==> config.mk <==
export PLATFORM = ihp-sg13g2
export DESIGN_NAME = alu_seq_multiplier
export DESIGN_NICKNAME = d
export VERILOG_FILES = /design/src/rtl/alu_seq_multiplier.sv
export SDC_FILE = /design/constraint.sdc
export NUM_CORES = 1
export LEC_CHECK = 0
export ABC_AREA = 1
export BUFFER_PORTS_ARGS = -buffer_cell sg13g2_buf_2
export CORE_UTILIZATION = 30
export DETAILED_ROUTE_END_ITERATION = 12
export REMOVE_ABC_BUFFERS = 1
export SYNTH_ARGS = -nofsm -noshare
export SYNTH_HDL_FRONTEND = slang
export SYNTH_SLANG_ARGS = --single-unit
==> constraint.sdc <==
create_clock -name clk -period 1.7 [get_ports clk]
set_input_delay 0.425 -clock clk [delete_from_list [all_inputs] [get_ports clk]]
set_output_delay 0.425 -clock clk [all_outputs]
set_load 0.005 [all_outputs]
==> src/rtl/alu_seq_multiplier.sv <==
// Iterative shift-add unsigned multiplier with a valid/ready handshake on both sides.
// Each BUSY cycle, a bank of 2*WIDTH mux2to1 cells picks 0 or the shifted multiplicand
// based on the current multiplier LSB, and that selection is added into the accumulator.

// Single-bit 2:1 select cell; one instance per product bit.
module mux2to1 (
  input  logic sel_i,
  input  logic in0_i,
  input  logic in1_i,
  output logic out_o
);
  assign out_o = sel_i ? in1_i : in0_i;
endmodule

module alu_seq_multiplier #(
  parameter int WIDTH = 8
) (
  input  logic               clk,
  input  logic               reset_n,
  input  logic               in_valid,
  output logic               in_ready,
  input  logic [WIDTH-1:0]   op_a,
  input  logic [WIDTH-1:0]   op_b,
  output logic               out_valid,
  input  logic               out_ready,
  output logic [2*WIDTH-1:0] product,
  output logic               busy
);

  localparam int PW = 2 * WIDTH;
  localparam int CW = $clog2(WIDTH + 1);

  localparam logic [1:0] IDLE = 2'd0;
  localparam logic [1:0] BUSY = 2'd1;
  localparam logic [1:0] DONE = 2'd2;

  logic [1:0]       state_q, state_d;
  logic [PW-1:0]    mcand_q, mcand_d;
  logic [WIDTH-1:0] mplier_q, mplier_d;
  logic [PW-1:0]    acc_q, acc_d;
  logic [CW-1:0]    cnt_q, cnt_d;
  logic [PW-1:0]    prod_q, prod_d;

  logic [PW-1:0]    partial;
  logic [PW-1:0]    sum;

  // Partial-product select bank: bit i is either 0 or mcand[i].
  for (genvar i = 0; i < PW; i++) begin : g_pp
    mux2to1 u_mux (
      .sel_i (mplier_q[0]),
      .in0_i (1'b0),
      .in1_i (mcand_q[i]),
      .out_o (partial[i])
    );
  end

  // The shifted multiplicand never exceeds 2*WIDTH bits, so the sum cannot overflow.
  assign sum = acc_q + partial;

  // Next-state logic: load operands in IDLE, one shift-add per BUSY cycle, hold in DONE.
  always_comb begin
    state_d  = state_q;
    mcand_d  = mcand_q;
    mplier_d = mplier_q;
    acc_d    = acc_q;
    cnt_d    = cnt_q;
    prod_d   = prod_q;
    case (state_q)
      IDLE: begin
        if (in_valid) begin
          mcand_d  = {{WIDTH{1'b0}}, op_a};
          mplier_d = op_b;
          acc_d    = '0;
          cnt_d    = '0;
          state_d  = BUSY;
        end
      end
      BUSY: begin
        acc_d    = sum;
        mcand_d  = mcand_q << 1;
        mplier_d = mplier_q >> 1;
        cnt_d    = cnt_q + CW'(1);
        // Fixed WIDTH iterations, no early exit on zero operands.
        if (cnt_q == CW'(WIDTH - 1)) begin
          prod_d  = sum;
          state_d = DONE;
        end
      end
      DONE: begin
        if (out_ready) state_d = IDLE;
      end
      default: state_d = IDLE;
    endcase
  end

  // State and datapath registers; async reset discards any in-flight operation.
  always_ff @(posedge clk or negedge reset_n) begin
    if (!reset_n) begin
      state_q  <= IDLE;
      mcand_q  <= '0;
      mplier_q <= '0;
      acc_q    <= '0;
      cnt_q    <= '0;
      prod_q   <= '0;
    end else begin
      state_q  <= state_d;
      mcand_q  <= mcand_d;
      mplier_q <= mplier_d;
      acc_q    <= acc_d;
      cnt_q    <= cnt_d;
      prod_q   <= prod_d;
    end
  end

  // Outputs depend only on registers, never directly on inputs.
  assign in_ready  = (state_q == IDLE);
  assign busy      = (state_q == BUSY);
  assign out_valid = (state_q == DONE);
  assign product   = prod_q;

endmodule

==> ihp-sg13g2_excerpts/config.mk <==
# Excerpt of ihp-sg13g2/config.mk
# A value set with ?= is a default, which the design's own settings replace.
export DONT_USE_CELLS += \
sg13g2_lgcp_1 \
sg13g2_sighold \
sg13g2_slgcp_1 \
sg13g2_dfrbp_2
export CORE_MARGIN ?= 17.5
export PLACE_DENSITY ?= 0.65
export MIN_ROUTING_LAYER    ?= Metal2
export MAX_ROUTING_LAYER    ?= Metal5
==> ihp-sg13g2_excerpts/tech.lef <==
# Excerpt of ihp-sg13g2/lef/sg13g2_tech.lef
LAYER Metal2
  TYPE ROUTING ;
  DIRECTION VERTICAL ;
  PITCH 0.48 ;
  WIDTH 0.20 ;
END Metal2
LAYER Metal3
  TYPE ROUTING ;
  DIRECTION HORIZONTAL ;
  PITCH 0.42 ;
  WIDTH 0.20 ;
END Metal3
LAYER Metal4
  TYPE ROUTING ;
  DIRECTION VERTICAL ;
  PITCH 0.48 ;
  WIDTH 0.20 ;
END Metal4
LAYER Metal5
  TYPE ROUTING ;
  DIRECTION HORIZONTAL ;
  PITCH 0.42 ;
  WIDTH 0.20 ;
END Metal5
# Excerpt of ihp-sg13g2/lef/sg13g2_stdcell.lef
SITE CoreSite
  CLASS CORE ;
  SIZE 0.48 BY 3.78 ;
END CoreSite
==> ihp-sg13g2_excerpts/setRC.tcl <==
# Excerpt of ihp-sg13g2/setRC.tcl
# kohm/um and pF/um, for estimates until the routed wires are extracted.
set_layer_rc -layer Metal2 -resistance 2.53519E-03 -capacitance 1.69121E-04
set_layer_rc -layer Metal3 -resistance 1.54329E-03 -capacitance 1.82832E-04
set_layer_rc -layer Metal4 -resistance 6.31424E-04 -capacitance 1.66454E-04
set_layer_rc -layer Metal5 -resistance 6.84051E-04 -capacitance 8.57431E-05
set_wire_rc -signal -resistance 2.07259E-03 -capacitance 1.73072E-04
set_wire_rc -clock -resistance 2.48603E-03 -capacitance 1.44812E-04
==> ihp-sg13g2_excerpts/cells.lib <==
/* An excerpt, not the whole library; the values are those that the flow read. Cells: for some kinds
   of gate, the type with the most instances after synthesis (run 1). It also covers part of the
   worst setup path after synthesis (run 1). Delay tables are given for some arcs of that path. The
   other tables are samples, cut to their first index points. Other cells, attributes and tables are
   omitted. */
/* ihp-sg13g2/lib/sg13g2_stdcell_typ_1p20V_25C.lib */
library (sg13g2_stdcell_typ_1p20V_25C) {
  delay_model : table_lookup;
  capacitive_load_unit (1,pf);
  leakage_power_unit : "1pW";
  time_unit : "1ns";
  voltage_unit : "1V";
  nom_temperature : 25;
  nom_voltage : 1.2;
  operating_conditions (sg13g2_stdcell_typ_1p20V_25C) {
    process : 1;
    temperature : 25;
    voltage : 1.2;
  }
  power_lut_template (POWER_7x7ds1) {
    variable_1 : input_transition_time;
    variable_2 : total_output_net_capacitance;
  }
  lu_table_template (TIMING_DELAY_7x7ds1) {
    variable_1 : input_net_transition;
    variable_2 : total_output_net_capacitance;
  }
  power_lut_template (passive_POWER_7x1ds1) {
    variable_1 : input_transition_time;
  }
  cell (sg13g2_dfrbpq_1) {
    area : 48.9888;
    cell_leakage_power : 510.516;
    pin (Q) {
      direction : "output";
      function : "IQ";
    }
    pin (CLK) {
      direction : "input";
      capacitance : 0.00276968;
      internal_power () {
        rise_power (passive_POWER_7x1ds1) {
          index_1 ("0.0186, 0.0966, 0.174");
          values ( \
            "0.0110468, 0.0106605, 0.0106869" \
          );
        }
      }
    }
    pin (D) {
      direction : "input";
      capacitance : 0.00141962;
    }
    pin (RESET_B) {
      direction : "input";
      capacitance : 0.00508666;
    }
    ff (IQ,IQN) {
      clear : "RESET_B'";
      clocked_on : "CLK";
      next_state : "D";
    }
  }
  cell (sg13g2_nand2_1) {
    area : 7.2576;
    cell_leakage_power : 81.2456;
    pin (Y) {
      direction : "output";
      function : "!(A*B)";
    }
    pin (A) {
      direction : "input";
      capacitance : 0.00288593;
    }
    pin (B) {
      direction : "input";
      capacitance : 0.00297812;
    }
  }
  cell (sg13g2_nand2_2) {
    area : 10.8864;
    pin (Y) {
      direction : "output";
      function : "!(A*B)";
      timing () {
        related_pin : "A";
        timing_sense : negative_unate;
        timing_type : combinational;
        cell_rise (TIMING_DELAY_7x7ds1) {
          index_1 ("0.0186, 0.0966, 0.174, 0.3294, 0.6408, 1.263, 2.5074");
          index_2 ("0.001, 0.0468, 0.078, 0.1296, 0.216, 0.36, 0.6");
          values ( \
            "0.0204448, 0.0866931, 0.130066, 0.201709, 0.321519, 0.521535, 0.854174", \
            "0.0389719, 0.129352, 0.17423, 0.246253, 0.366263, 0.566894, 0.898911", \
            "0.0479238, 0.162963, 0.213153, 0.287989, 0.408361, 0.608127, 0.94122", \
            "0.0586559, 0.215349, 0.278572, 0.365618, 0.493871, 0.696396, 1.0294", \
            "0.0700427, 0.290943, 0.376267, 0.490198, 0.644725, 0.866484, 1.20814", \
            "0.0791267, 0.387389, 0.510154, 0.665455, 0.870482, 1.14542, 1.53377", \
            "0.0791996, 0.503868, 0.678895, 0.90381, 1.19155, 1.56492, 2.05927" \
          );
        }
      }
    }
    pin (A) {
      direction : "input";
      capacitance : 0.00559162;
    }
    pin (B) {
      direction : "input";
      capacitance : 0.00571313;
    }
  }
  cell (sg13g2_o21ai_1) {
    area : 9.072;
    cell_leakage_power : 126.64;
    pin (Y) {
      direction : "output";
      function : "!((A1+A2)*B1)";
      timing () {
        related_pin : "A1";
        timing_sense : negative_unate;
        timing_type : combinational;
        cell_rise (TIMING_DELAY_7x7ds1) {
          index_1 ("0.0186, 0.0966, 0.174, 0.3294, 0.6408, 1.263, 2.5074");
          index_2 ("0.001, 0.0234, 0.039, 0.0648, 0.108, 0.18, 0.3");
          values ( \
            "0.0668415, 0.223627, 0.330984, 0.508018, 0.804765, 1.29807, 2.12143", \
            "0.0953483, 0.256032, 0.363672, 0.540956, 0.837477, 1.33134, 2.15476", \
            "0.113884, 0.283765, 0.391799, 0.569293, 0.86581, 1.36012, 2.18272", \
            "0.14018, 0.334521, 0.447091, 0.626565, 0.923634, 1.41808, 2.24234", \
            "0.177062, 0.419033, 0.545726, 0.737104, 1.04045, 1.5361, 2.35958", \
            "0.230108, 0.545586, 0.69841, 0.92049, 1.25197, 1.76604, 2.59242", \
            "0.311662, 0.729801, 0.929623, 1.20332, 1.59581, 2.17108, 3.04503" \
          );
        }
      }
      internal_power () {
        related_pin : "B1";
        rise_power (POWER_7x7ds1) {
          index_1 ("0.0186, 0.0966");
          index_2 ("0.001, 0.0234, 0.039");
          values ( \
            "0.00172614, 0.00224959, 0.00224182", \
            "0.00156982, 0.00200902, 0.00204874" \
          );
        }
      }
    }
    pin (A1) {
      direction : "input";
      capacitance : 0.00337155;
    }
    pin (A2) {
      direction : "input";
      capacitance : 0.0033406;
    }
    pin (B1) {
      direction : "input";
      capacitance : 0.00320963;
    }
  }
}
Cells and area after synthesis (run 1), for the excerpt's cell types

Instances and area:

| cell             | number | total area (sq um) |
|---|---|---|
| nand2_1          | 73     | 529.8 |
| dfrbpq_1         | 62     | 3037.3 |
| o21ai_1          | 60     | 544.3 |
| nand2_2          | 10     | 108.9 |
| other types (17) | 174    | 1467.3 |
| all cells        | 379    | 5687.6 |

Cell delays on the worst setup path before layout (run 1)

Ideal clock, no wire load.

Path kind: flip-flop to flip-flop
Clock arrival at the launching flip-flop: 0.0000 ns

Arc by arc:

| cell     | arc      | transitions  | input slew (ns) | output load (pF) | arc delay (ns) |
|---|---|---|---|---|---|
| dfrbpq_1 | CLK -> Q | rise -> rise | 0.0000          | 0.0087           | 0.1698 |
| buf_8    | A -> X   | rise -> rise | 0.0467          | 0.0236           | 0.0784 |
| nand3_1  | A -> Y   | rise -> fall | 0.0265          | 0.0111           | 0.1085 |
| o21ai_1  | A1 -> Y  | fall -> rise | 0.1168          | 0.0081           | 0.1522 |
| nand2_1  | A -> Y   | rise -> fall | 0.1223          | 0.0055           | 0.0813 |
| nand2_2  | A -> Y   | fall -> rise | 0.0612          | 0.0108           | 0.0476 |
| nand2_2  | A -> Y   | rise -> fall | 0.0483          | 0.0055           | 0.0464 |
| nand2_2  | A -> Y   | fall -> rise | 0.0395          | 0.0109           | 0.0411 |
| nand2_2  | A -> Y   | rise -> fall | 0.0489          | 0.0055           | 0.0466 |
| nand2_2  | A -> Y   | fall -> rise | 0.0397          | 0.0121           | 0.0431 |
| nand2_2  | A -> Y   | rise -> fall | 0.0510          | 0.0057           | 0.0476 |
| nand3_1  | A -> Y   | fall -> rise | 0.0410          | 0.0058           | 0.0474 |
| nand3_1  | A -> Y   | rise -> fall | 0.0576          | 0.0057           | 0.0864 |
| nand2_1  | A -> Y   | fall -> rise | 0.0833          | 0.0108           | 0.0760 |
| nand2_2  | A -> Y   | rise -> fall | 0.0647          | 0.0083           | 0.0582 |
| nand2_2  | A -> Y   | fall -> rise | 0.0451          | 0.0057           | 0.0344 |
| nand2_2  | A -> Y   | rise -> fall | 0.0373          | 0.0083           | 0.0497 |
| nand2_2  | A -> Y   | fall -> rise | 0.0404          | 0.0059           | 0.0334 |
| nand3_1  | A -> Y   | rise -> fall | 0.0319          | 0.0057           | 0.0774 |
| nand2_1  | A -> Y   | fall -> rise | 0.0783          | 0.0058           | 0.0562 |
| nand2_1  | A -> Y   | rise -> fall | 0.0454          | 0.0028           | 0.0462 |
| nand2_1  | A -> Y   | fall -> rise | 0.0340          | 0.0058           | 0.0416 |
| nand3_1  | A -> Y   | rise -> fall | 0.0445          | 0.0028           | 0.0639 |
| nand2_1  | A -> Y   | fall -> rise | 0.0584          | 0.0014           | 0.0348 |

Arrival: 1.5683 ns
Required time: 1.5828 ns
Setup slack: 0.0145 ns

==> results.md, run 1 <==
Die:
- The die is 173 um wide.
- During I/O placement, the number of pins put on the boundary was 39.
- The starting utilization of the core area is 30.4%.
- After floorplanning, the core was divided into 36 placement rows.
- The die outline height is 173 um.
- The total area inside the core boundary comes to 18700 um^2.
- The die covers 29800 um^2.
- The number of well taps is 0.

Yosys:
- The synthesis warning total is 1.
- Sorting the synthesized cells by area gives the leading types as sg13g2_dfrbpq_1 53%, sg13g2_o21ai_1 9.6%, sg13g2_nand2_1 9.3%.
- The cell type contributing the most total cell area after synthesis is sg13g2_dfrbpq_1.
- Dividing the synthesized area by the synthesized cell count gives 15.0 um^2.
- Counting distinct cell types in the post-synthesis netlist gives 21.
- In the post-synthesis netlist, the cell with the most instances is sg13g2_nand2_1.
- The mux contribution to synthesized area is 1.28%.
- The part of the Yosys area used for sequential elements is 53.4%.
- In this run the cell area of the synthesized design comes to 5690 um^2.
- Ranked by instance count, the synthesized netlist is headed by 73 x sg13g2_nand2_1, 62 x sg13g2_dfrbpq_1, 60 x sg13g2_o21ai_1.
- Of the total synthesized cell area, the portion taken by XOR and XNOR cells is 1.79%.
- Summing the areas of all compound-gate instances in the mapped netlist gives 15.3% of the synthesized area.
- After Yosys synthesis, and, or, nand and nor cells account for 20.8% of the synthesized area.
- The share of Yosys cell area claimed by the top area cell type is 53.4%.
- The most used flip-flop cell after synthesis is sg13g2_dfrbpq_1.
- Synthesis produced 379 cells.
- Counting flops and latches in the post-synthesis netlist gives 62.
- The dominant combinational cell family by area after synthesis is simple AND/OR/NAND/NOR gates.

Critical path:
- Measured in cells, the most critical reg-to-reg path has a length of 19.
- The worst setup path is launched from a flop.
- At the worst endpoint, the arrival time is 2.01 ns.
- The category of the critical setup timing path is reg -> reg.
- The endpoint of the worst register-to-register path is acc_q[14].
- Along the worst path, the maximum fanout reaches 7.
- The end of the critical path is acc_q[14].
- STA puts the critical path data required time at 1.91 ns.
- The critical path capture point type is a flop.
- The minimum setup slack among reg-to-reg paths is -0.1 ns.
- In this run the worst setup path begins at mplier_q[0].
- The critical register-to-register path startpoint is mplier_q[0].

Cells and area:
- The post-route netlist has 16.6% of its cells at a drive strength greater than 1.
- At the end of the flow the core is filled with cells to 37.5%.
- The count of filler cells inserted in the layout is 1208.
- The total area of sequential cells is 3040 um^2.
- The final instance count without filler cells is 507.
- With fillers left out, the area of the finished cells amounts to 7010 um^2.
- The area growth from synthesis to layout is 23.3%.
- For this run, the post-layout net count is 527.
- The diode insertion count for antenna repair is 0.
- The area taken by multi-input logic gates is 2270 um^2.

Routing:
- The DRC violation count after routing is 0.
- After detailed routing, the average wire length per cell comes to 22.2 um.
- The first routing iteration left 136 violations.
- The detail route stage leaves a number of antenna-violating nets equal to 0.
- The routed layout has 2868 vias.
- The count of TritonRoute iterations in the first routing pass is 4.
- The detail-routed via count per cell is 5.66.
- The total detailed-routing wirelength is 11300 um.

Clock tree:
- The number of buffers inserted by hold repair at cts is 0.
- The CTS buffer count is 17.
- After clock tree synthesis, the clock-pin slew on the worst setup and hold paths is 0.03 ns.
- The tree is rooted in a sg13g2_buf_4.
- The insertion delay of the later-clocked pin in the worst-skew pair is 0.33 ns.
- Clock tree synthesis found a total of 62 sinks.
- The clock tree synthesis step divided the H-tree into 4 levels.
- The TritonCTS clock tree is built.
- The longest clock path from root to sink contains 2 buffers.

Hold path:
- Counting instances, the worst hold path has a depth of 3.
- The class of the tightest hold or removal check is in -> reg.

STA:
- The final total negative setup slack is -0.585 ns.
- For the pin with the worst max-slew slack, the measured transition is 0.230 ns.
- For the final database, setup skew stands at 0.00774 ns.
- The max-slew headroom at the worst pin is 90.8%.
- The total setup violations reported at the end of the flow is 10.
- Setup repair after global routing could not meet its margin everywhere.
- Hold is met by 0.260 ns.
- The number of max-fanout violations in the final report is 1.
- The number of max-slew violations in the final report was 0.
- Static timing analysis puts the maximum clock frequency at 0.556 GHz.
- After layout, the worst path uses 106% of the clock period.
- The smallest clock period supported by the final layout is computed as 1.80 ns.
- The final critical-path setup slack is -0.0988 ns.
- The final-report hold violation count was 0.

Power and ir drop:
- The net switching share of the total power is 29.6%.
- The clock network is responsible for 17.8% of the overall power.
- The share of total power dissipated in combinational logic is 32.9%.
- Cell internal power was estimated by the tool at 4.42 mW.
- The register share of total power is 49.3%.
- In this run the power density over the cells is 897 nW/um^2.
- Summed over all cells, the static leakage comes to 765 nW.
- VDD sags by at most 9.46 mV.
- The net load switching power is 1.86 mW.

Placement:
- The count of input and output buffers is 38.
- At the end of routability-driven placement, the weighted congestion stood at 0.508.
- The placement-stage cell area is 6390 um^2.
- The number of instances in the placed design is 467.
- The post-detailed-placement half-perimeter wirelength is 8570 um.

GRT:
- The number of global-route vias before repair is 2967.
- The first global-routing pass estimated 18000 um of wire.
- Entering global routing, the biggest net connects 17 pins.
- The overflow left after global routing is 0.
- The number of antenna violations at the first check in global routing came to 0.
- The total routing usage reported by global routing is 5.44%.

Run:
- The total of max-cap violations is 0.

Status:
- The final reports fail on fanout limit, setup timing.
- The flow ran to the end, but the final reports show violations.
==> metrics by stage <==
step,setup slack [ns],total power [mW]
floorplan,-0.920,4.27
global placement,0.0121,4.99
detailed placement,-0.0797,5.06
CTS,-0.0208,6.23
global route,-0.263,6.73
finish,-0.0988,6.29
==> per-layer routing <==
metal / track usage [%] / up-vias / wire, um
Metal5: 0 / - / 0
Metal4: 0.0460 / 0 / 287
Metal3: 9.19 / 49 / 5130
Metal2: 12.9 / 1277 / 5840
Metal1: - / 1542 / -
==> worst min-delay path by stage <==
stage,end,start
floorplan,mcand_q[10],mcand_q[9]
global placement,mcand_q[9],mcand_q[8]
detailed placement,product[11],product[11]
CTS,mcand_q[0],op_a[0]
global route,mcand_q[0],op_a[0]
finish,mcand_q[0],op_a[0]
==> critical path, cell delays in order (launching register included) <==
cell             delay (ns)
sg13g2_dfrbpq_2        0.22
sg13g2_buf_4           0.11
sg13g2_buf_8           0.07
sg13g2_a21oi_1         0.06
sg13g2_nor2b_1         0.12
sg13g2_nand2_2         0.08
sg13g2_nand2_2         0.05
sg13g2_nand2_2         0.05
sg13g2_nand2_2         0.04
sg13g2_nand2_2         0.05
sg13g2_nand3_1         0.06
sg13g2_nand3_1         0.13
sg13g2_nand3_1         0.08
sg13g2_nand3_1         0.11
sg13g2_nand2_2         0.05
sg13g2_nand3_1         0.11
sg13g2_nand2_2         0.06
sg13g2_nand3b_1        0.10
sg13g2_nand3_1         0.06
sg13g2_nand2_1         0.06
==> cell families (layout without fill, tap and decap cells) <==
family / after synthesis / after routing
and+or+nand+nor: 144 / 144
AOI/OAI and AO/OA: 93 / 93
buffers and inverters: 69 / 197
muxes: 4 / 4
xor gates and xnor gates: 7 / 7
DFF: 62 / 62
==> layout make-up <==
type                    count  share of cell area (%)
repair buffers            124                    14.3
clock buffers              17                    5.59
multi-input cells         248                    32.3
clock inverters             2                   0.155
inverters                  54                    4.19
flip-flops and latches     62                    43.4
==> flip-flops by register name (all words and copies together) (netlist names) <==
signal,flops
mcand_q,16
product,16
state_q,2
cnt_q,4
mplier_q,8
acc_q,16
==> power groups by stage <==
stage | sequential, mW | combinational, mW | clock, mW
2_1_floorplan | 3.07 | 1.20 | 0
3_5_place_dp | 3.12 | 1.94 | 0
5_1_grt | 3.16 | 2.36 | 1.21
4_1_cts | 3.10 | 1.99 | 1.14
6_report | 3.10 | 2.07 | 1.12
3_3_place_gp | 3.10 | 1.88 | 0
==> cells in the final DEF (no fill, tap or decap), types with 17 or more instances in the layout <==
cell type | Yosys | routed
sg13g2_nand2_1 | 73 | 65
sg13g2_buf_8 | 1 | 17
sg13g2_dfrbpq_1 | 62 | 60
sg13g2_inv_1 | 54 | 56
sg13g2_a21oi_1 | 18 | 17
sg13g2_buf_2 | 1 | 41
sg13g2_nand3_1 | 20 | 20
sg13g2_nand2_2 | 10 | 18
sg13g2_o21ai_1 | 60 | 60
sg13g2_buf_1 | 13 | 80
==> repair_timing <==
item	in CTS	in global routing
setup buffers	6	19
pin swaps	5	10
resized for setup	6	9
setup endpoints to repair	7	12
(Power assumes the default switching activity.)
==> run 2, diff against run 1 <==
- CORE_UTILIZATION: 30 -> 45
- PLACE_DENSITY: unset -> 0.68
==> run 2 against run 1 <==
  * The flow still finishes with violations (fanout limit, setup timing)
  * Clock skew fell by 0.0026 ns
  * Count of clock-buffer cells in the layout unchanged
  * Total power shrank 0.54%
  * Sequential share of layout area decreased by 0.18 points
  * Combinational power down 3%
  * Critical path depth is 3 higher
  * Critical path type unchanged
  * Largest cell class unchanged
==> results.md, run 2 (synthesized netlist as in run 1, its figures left out) <==
Clock tree:
- The number of buffers inserted by hold repair at cts is 0.
- Clock-pin slew was measured on the worst setup and hold paths at 0.03 ns.
- The number of levels in the clock H-tree is 4.
- The total clock sinks is 62.
- For the worst-skew pair, the clock arrives at the later sink with an insertion delay of 0.33 ns.
- The CTS buffer count is 17.
- TritonCTS built the clock tree.
- The root buffer selected by CTS is sg13g2_buf_4.
- The maximum clock path buffer count is 2.

Critical path:
- For the worst setup path, the data arrival time is 2.04 ns.
- Among cell families on the critical path, the largest total delay comes from simple AND/OR/NAND/NOR gates.
- The largest single stage delay on the critical path is 0.21 ns.
- Traced cell by cell, the critical path runs through nand3_1, o21ai_1, buf_2, nand2_2, nand2_2, nand2_2, nand2_2, nand2_2, nand2_2, nand2_2, nand3_1, nand3_1, nand2_1, nand2_2, nand2_2, nand2_2, nand2_2, nand3_1, nand2_2, nand3_1, nand3_1, nand2_1.
- The worst-path cell with the longest stage delay is sg13g2_dfrbpq_2.
- The buffers plus inverters on the worst setup path is 1.
- STA classifies the critical path endpoint as a flop.
- The cell repeated most along the worst path is sg13g2_nand2_2.
- The top fanout value on the critical path is 4.
- The kind of start point of the critical path is a flop.
- The required time of the critical path is 1.92 ns.
- The critical path in this run is classified as reg -> reg.

Run:
- The total of max-cap violations is 0.

GRT:
- Entering global routing, the biggest net connects 17 pins.
- The first global-routing pass estimated 18800 um of wire.
- The overflow left after global routing is 0.
- Global routing used 12.0% of the available Metal3 tracks.
- The number of antenna violations at the first check in global routing is 0.
- The total routing usage reported by global routing is 7.75%.
- The Metal2 routing resource usage after global routing is 19.2%.
- The layer carrying the most global-route usage is Metal2.
- The number of global-route vias before repair came to 3096.
- The fraction of Metal4 tracks used by global routing is 0.724%.

STA:
- The max-slew headroom at the worst pin is 91.3%.
- Setup repair after global routing could not meet its margin everywhere.
- After layout, the minimum clock period comes to 1.82 ns.
- On the final layout, the worst hold slack is 0.268 ns.
- The total setup violations reported at the end of the flow is 9.
- Timing would allow up to 0.548 GHz.
- The worst clock skew on the final layout is 0.00514 ns.
- The final cycle utilization of the critical path is 107%.
- The number of max-fanout violations in the final report came to 1.
- The final-report hold violation count was 0.
- After layout, the worst setup slack is -0.124 ns.
- The number of max-slew violations in the final report was 0.
- At the pin with the least slew margin, the transition time is 0.218 ns.

Placement:
- The count of input and output buffers is 38.
- The minimum setup slack after placement is -0.128 ns.
- The wire-length estimate of the detail-placed layout is 8130 um.
- Once placement finished, the instance area stood at 6280 um^2.
- Routability-driven placement finished with a final weighted congestion of 0.510.

Cells and area:
- The utilization after layout is 57.5%.
- The number of nets in the layout is 531.
- The top cell types in the final layout, fill and taps aside, are 83 x sg13g2_buf_1, 65 x sg13g2_nand2_1, 60 x sg13g2_o21ai_1.
- After routing the design area is 7050 um^2.
- The total area of sequential cells is 3040 um^2.
- 0 antenna diodes ended up in the layout.
- The count of filler cells inserted in the layout is 711.
- The commonest non-fill, non-tap cell in the layout is sg13g2_buf_1.
- The area taken by multi-input logic gates is 2270 um^2.
- Of the cells placed in the final design, the portion with a size suffix greater than 1 is 17.2%.
- Relative to the synthesized area, the layout overhead comes to 23.9%.

Status:
- The flow ran to the end, but the final reports show violations.
- The final reports fail on fanout limit, setup timing.

Routing:
- The total detailed-routing wirelength is 11400 um.
- The via count is 2931.
- For this run, design rule violations remaining after detail routing come to 0.
- The detail route stage leaves a number of antenna-violating nets equal to 0.
- The iteration-0 DRC count of the detailed router is 169.
- In the routed layout, each cell is associated on average with a via count of 5.74.
- The mean routed wirelength per cell is 22.3 um.
- The first detailed-routing pass ran for 4 iterations.

Die:
- The number of well taps is 0.
- In this run the core area contains 29 standard-cell rows.
- The total die area is 21700 um^2.
- Pin placement for this block handled 39 I/O pins.
- The starting utilization of the core area is 46.4%.
- The die outline height is 147 um.
- The x dimension of the die is 147 um.
- The core footprint is 12300 um^2.

Power and ir drop:
- Overall power consumption after layout is estimated at 6.25 mW.
- The power density over the cells is 887 nW/um^2.
- The static leakage power is 361 nW.
- VDD sags by at most 7.16 mV.

Hold path:
- In this run the worst hold path is classified as in -> reg.
run 2: cell count changes in the layout (fill, tap and decap cells not counted):
cell	delta
sg13g2_dfrbpq_2	+2
sg13g2_nor2b_1	-1
sg13g2_buf_2	+1
sg13g2_nor2b_2	+1
sg13g2_buf_1	+3
sg13g2_dfrbpq_1	-2
run 2: where the power goes:
part | switching, mW | total (mW) | internal (mW)
Clock | 0.414 | 1.13 | 0.711
Combinational | 1.21 | 2.01 | 0.794
Sequential | 0.231 | 3.12 | 2.89
run 2: worst paths after layout:
path	start	to	slack [ns]	depth (start not counted)
max in group asynchronous	reset_n	mplier_q[5]	0.85	3
worst max-delay path	mplier_q[0]	acc_q[15]	-0.12	22
worst max register to register	mplier_q[0]	acc_q[15]	-0.12	22
min in group asynchronous	reset_n	mcand_q[14]	0.31	1
worst min-delay path	op_b[7]	mplier_q[7]	0.27	3
worst min register to register	product[6]	product[6]	0.29	2
run 2: cell type report:
type | count | area share [%]
Timing Repair Buffer | 128 | 14.7
Inverter | 54 | 4.17
Multi-Input combinational cell | 248 | 32.2
Sequential cell | 62 | 43.2
Clock buffer | 17 | 5.56
Clock inverter | 2 | 0.154
run 2: metal layers:
layer   part of all wire [%]  routed length, um
Metal5                 0.061                  7
Metal4                   4.3                486
Metal3                    44               4970
Metal2                    52               5940
run 2: metrics by stage:
step / TNS (ns) / cells
after floorplan: -34.95 / 364
after global placement: -0.131 / 452
after detailed placement: -0.480 / 452
after CTS: -0.0845 / 518
after global routing: -2.24 / 511
final: -0.742 / 511
run 2: repair_timing:
| item | 4_1_cts | 5_1_grt |
|---|---|---|
| setup endpoints to repair | 7 | 18 |
| endpoints found under the hold margin | 0 | 0 |
| pin swaps | 4 | 9 |
| gates cloned | 0 | 0 |
| setup buffers | 48 | 8 |
| resized for setup | 5 | 17 |
run 2: tightest hold or removal path, delay by kind of cell:
family	cells	cell delay [ns]
AND/OR/NAND/NOR	1	0.04
buffers and inverters	1	0.06
AO/OA/AOI/OAI	1	0.04
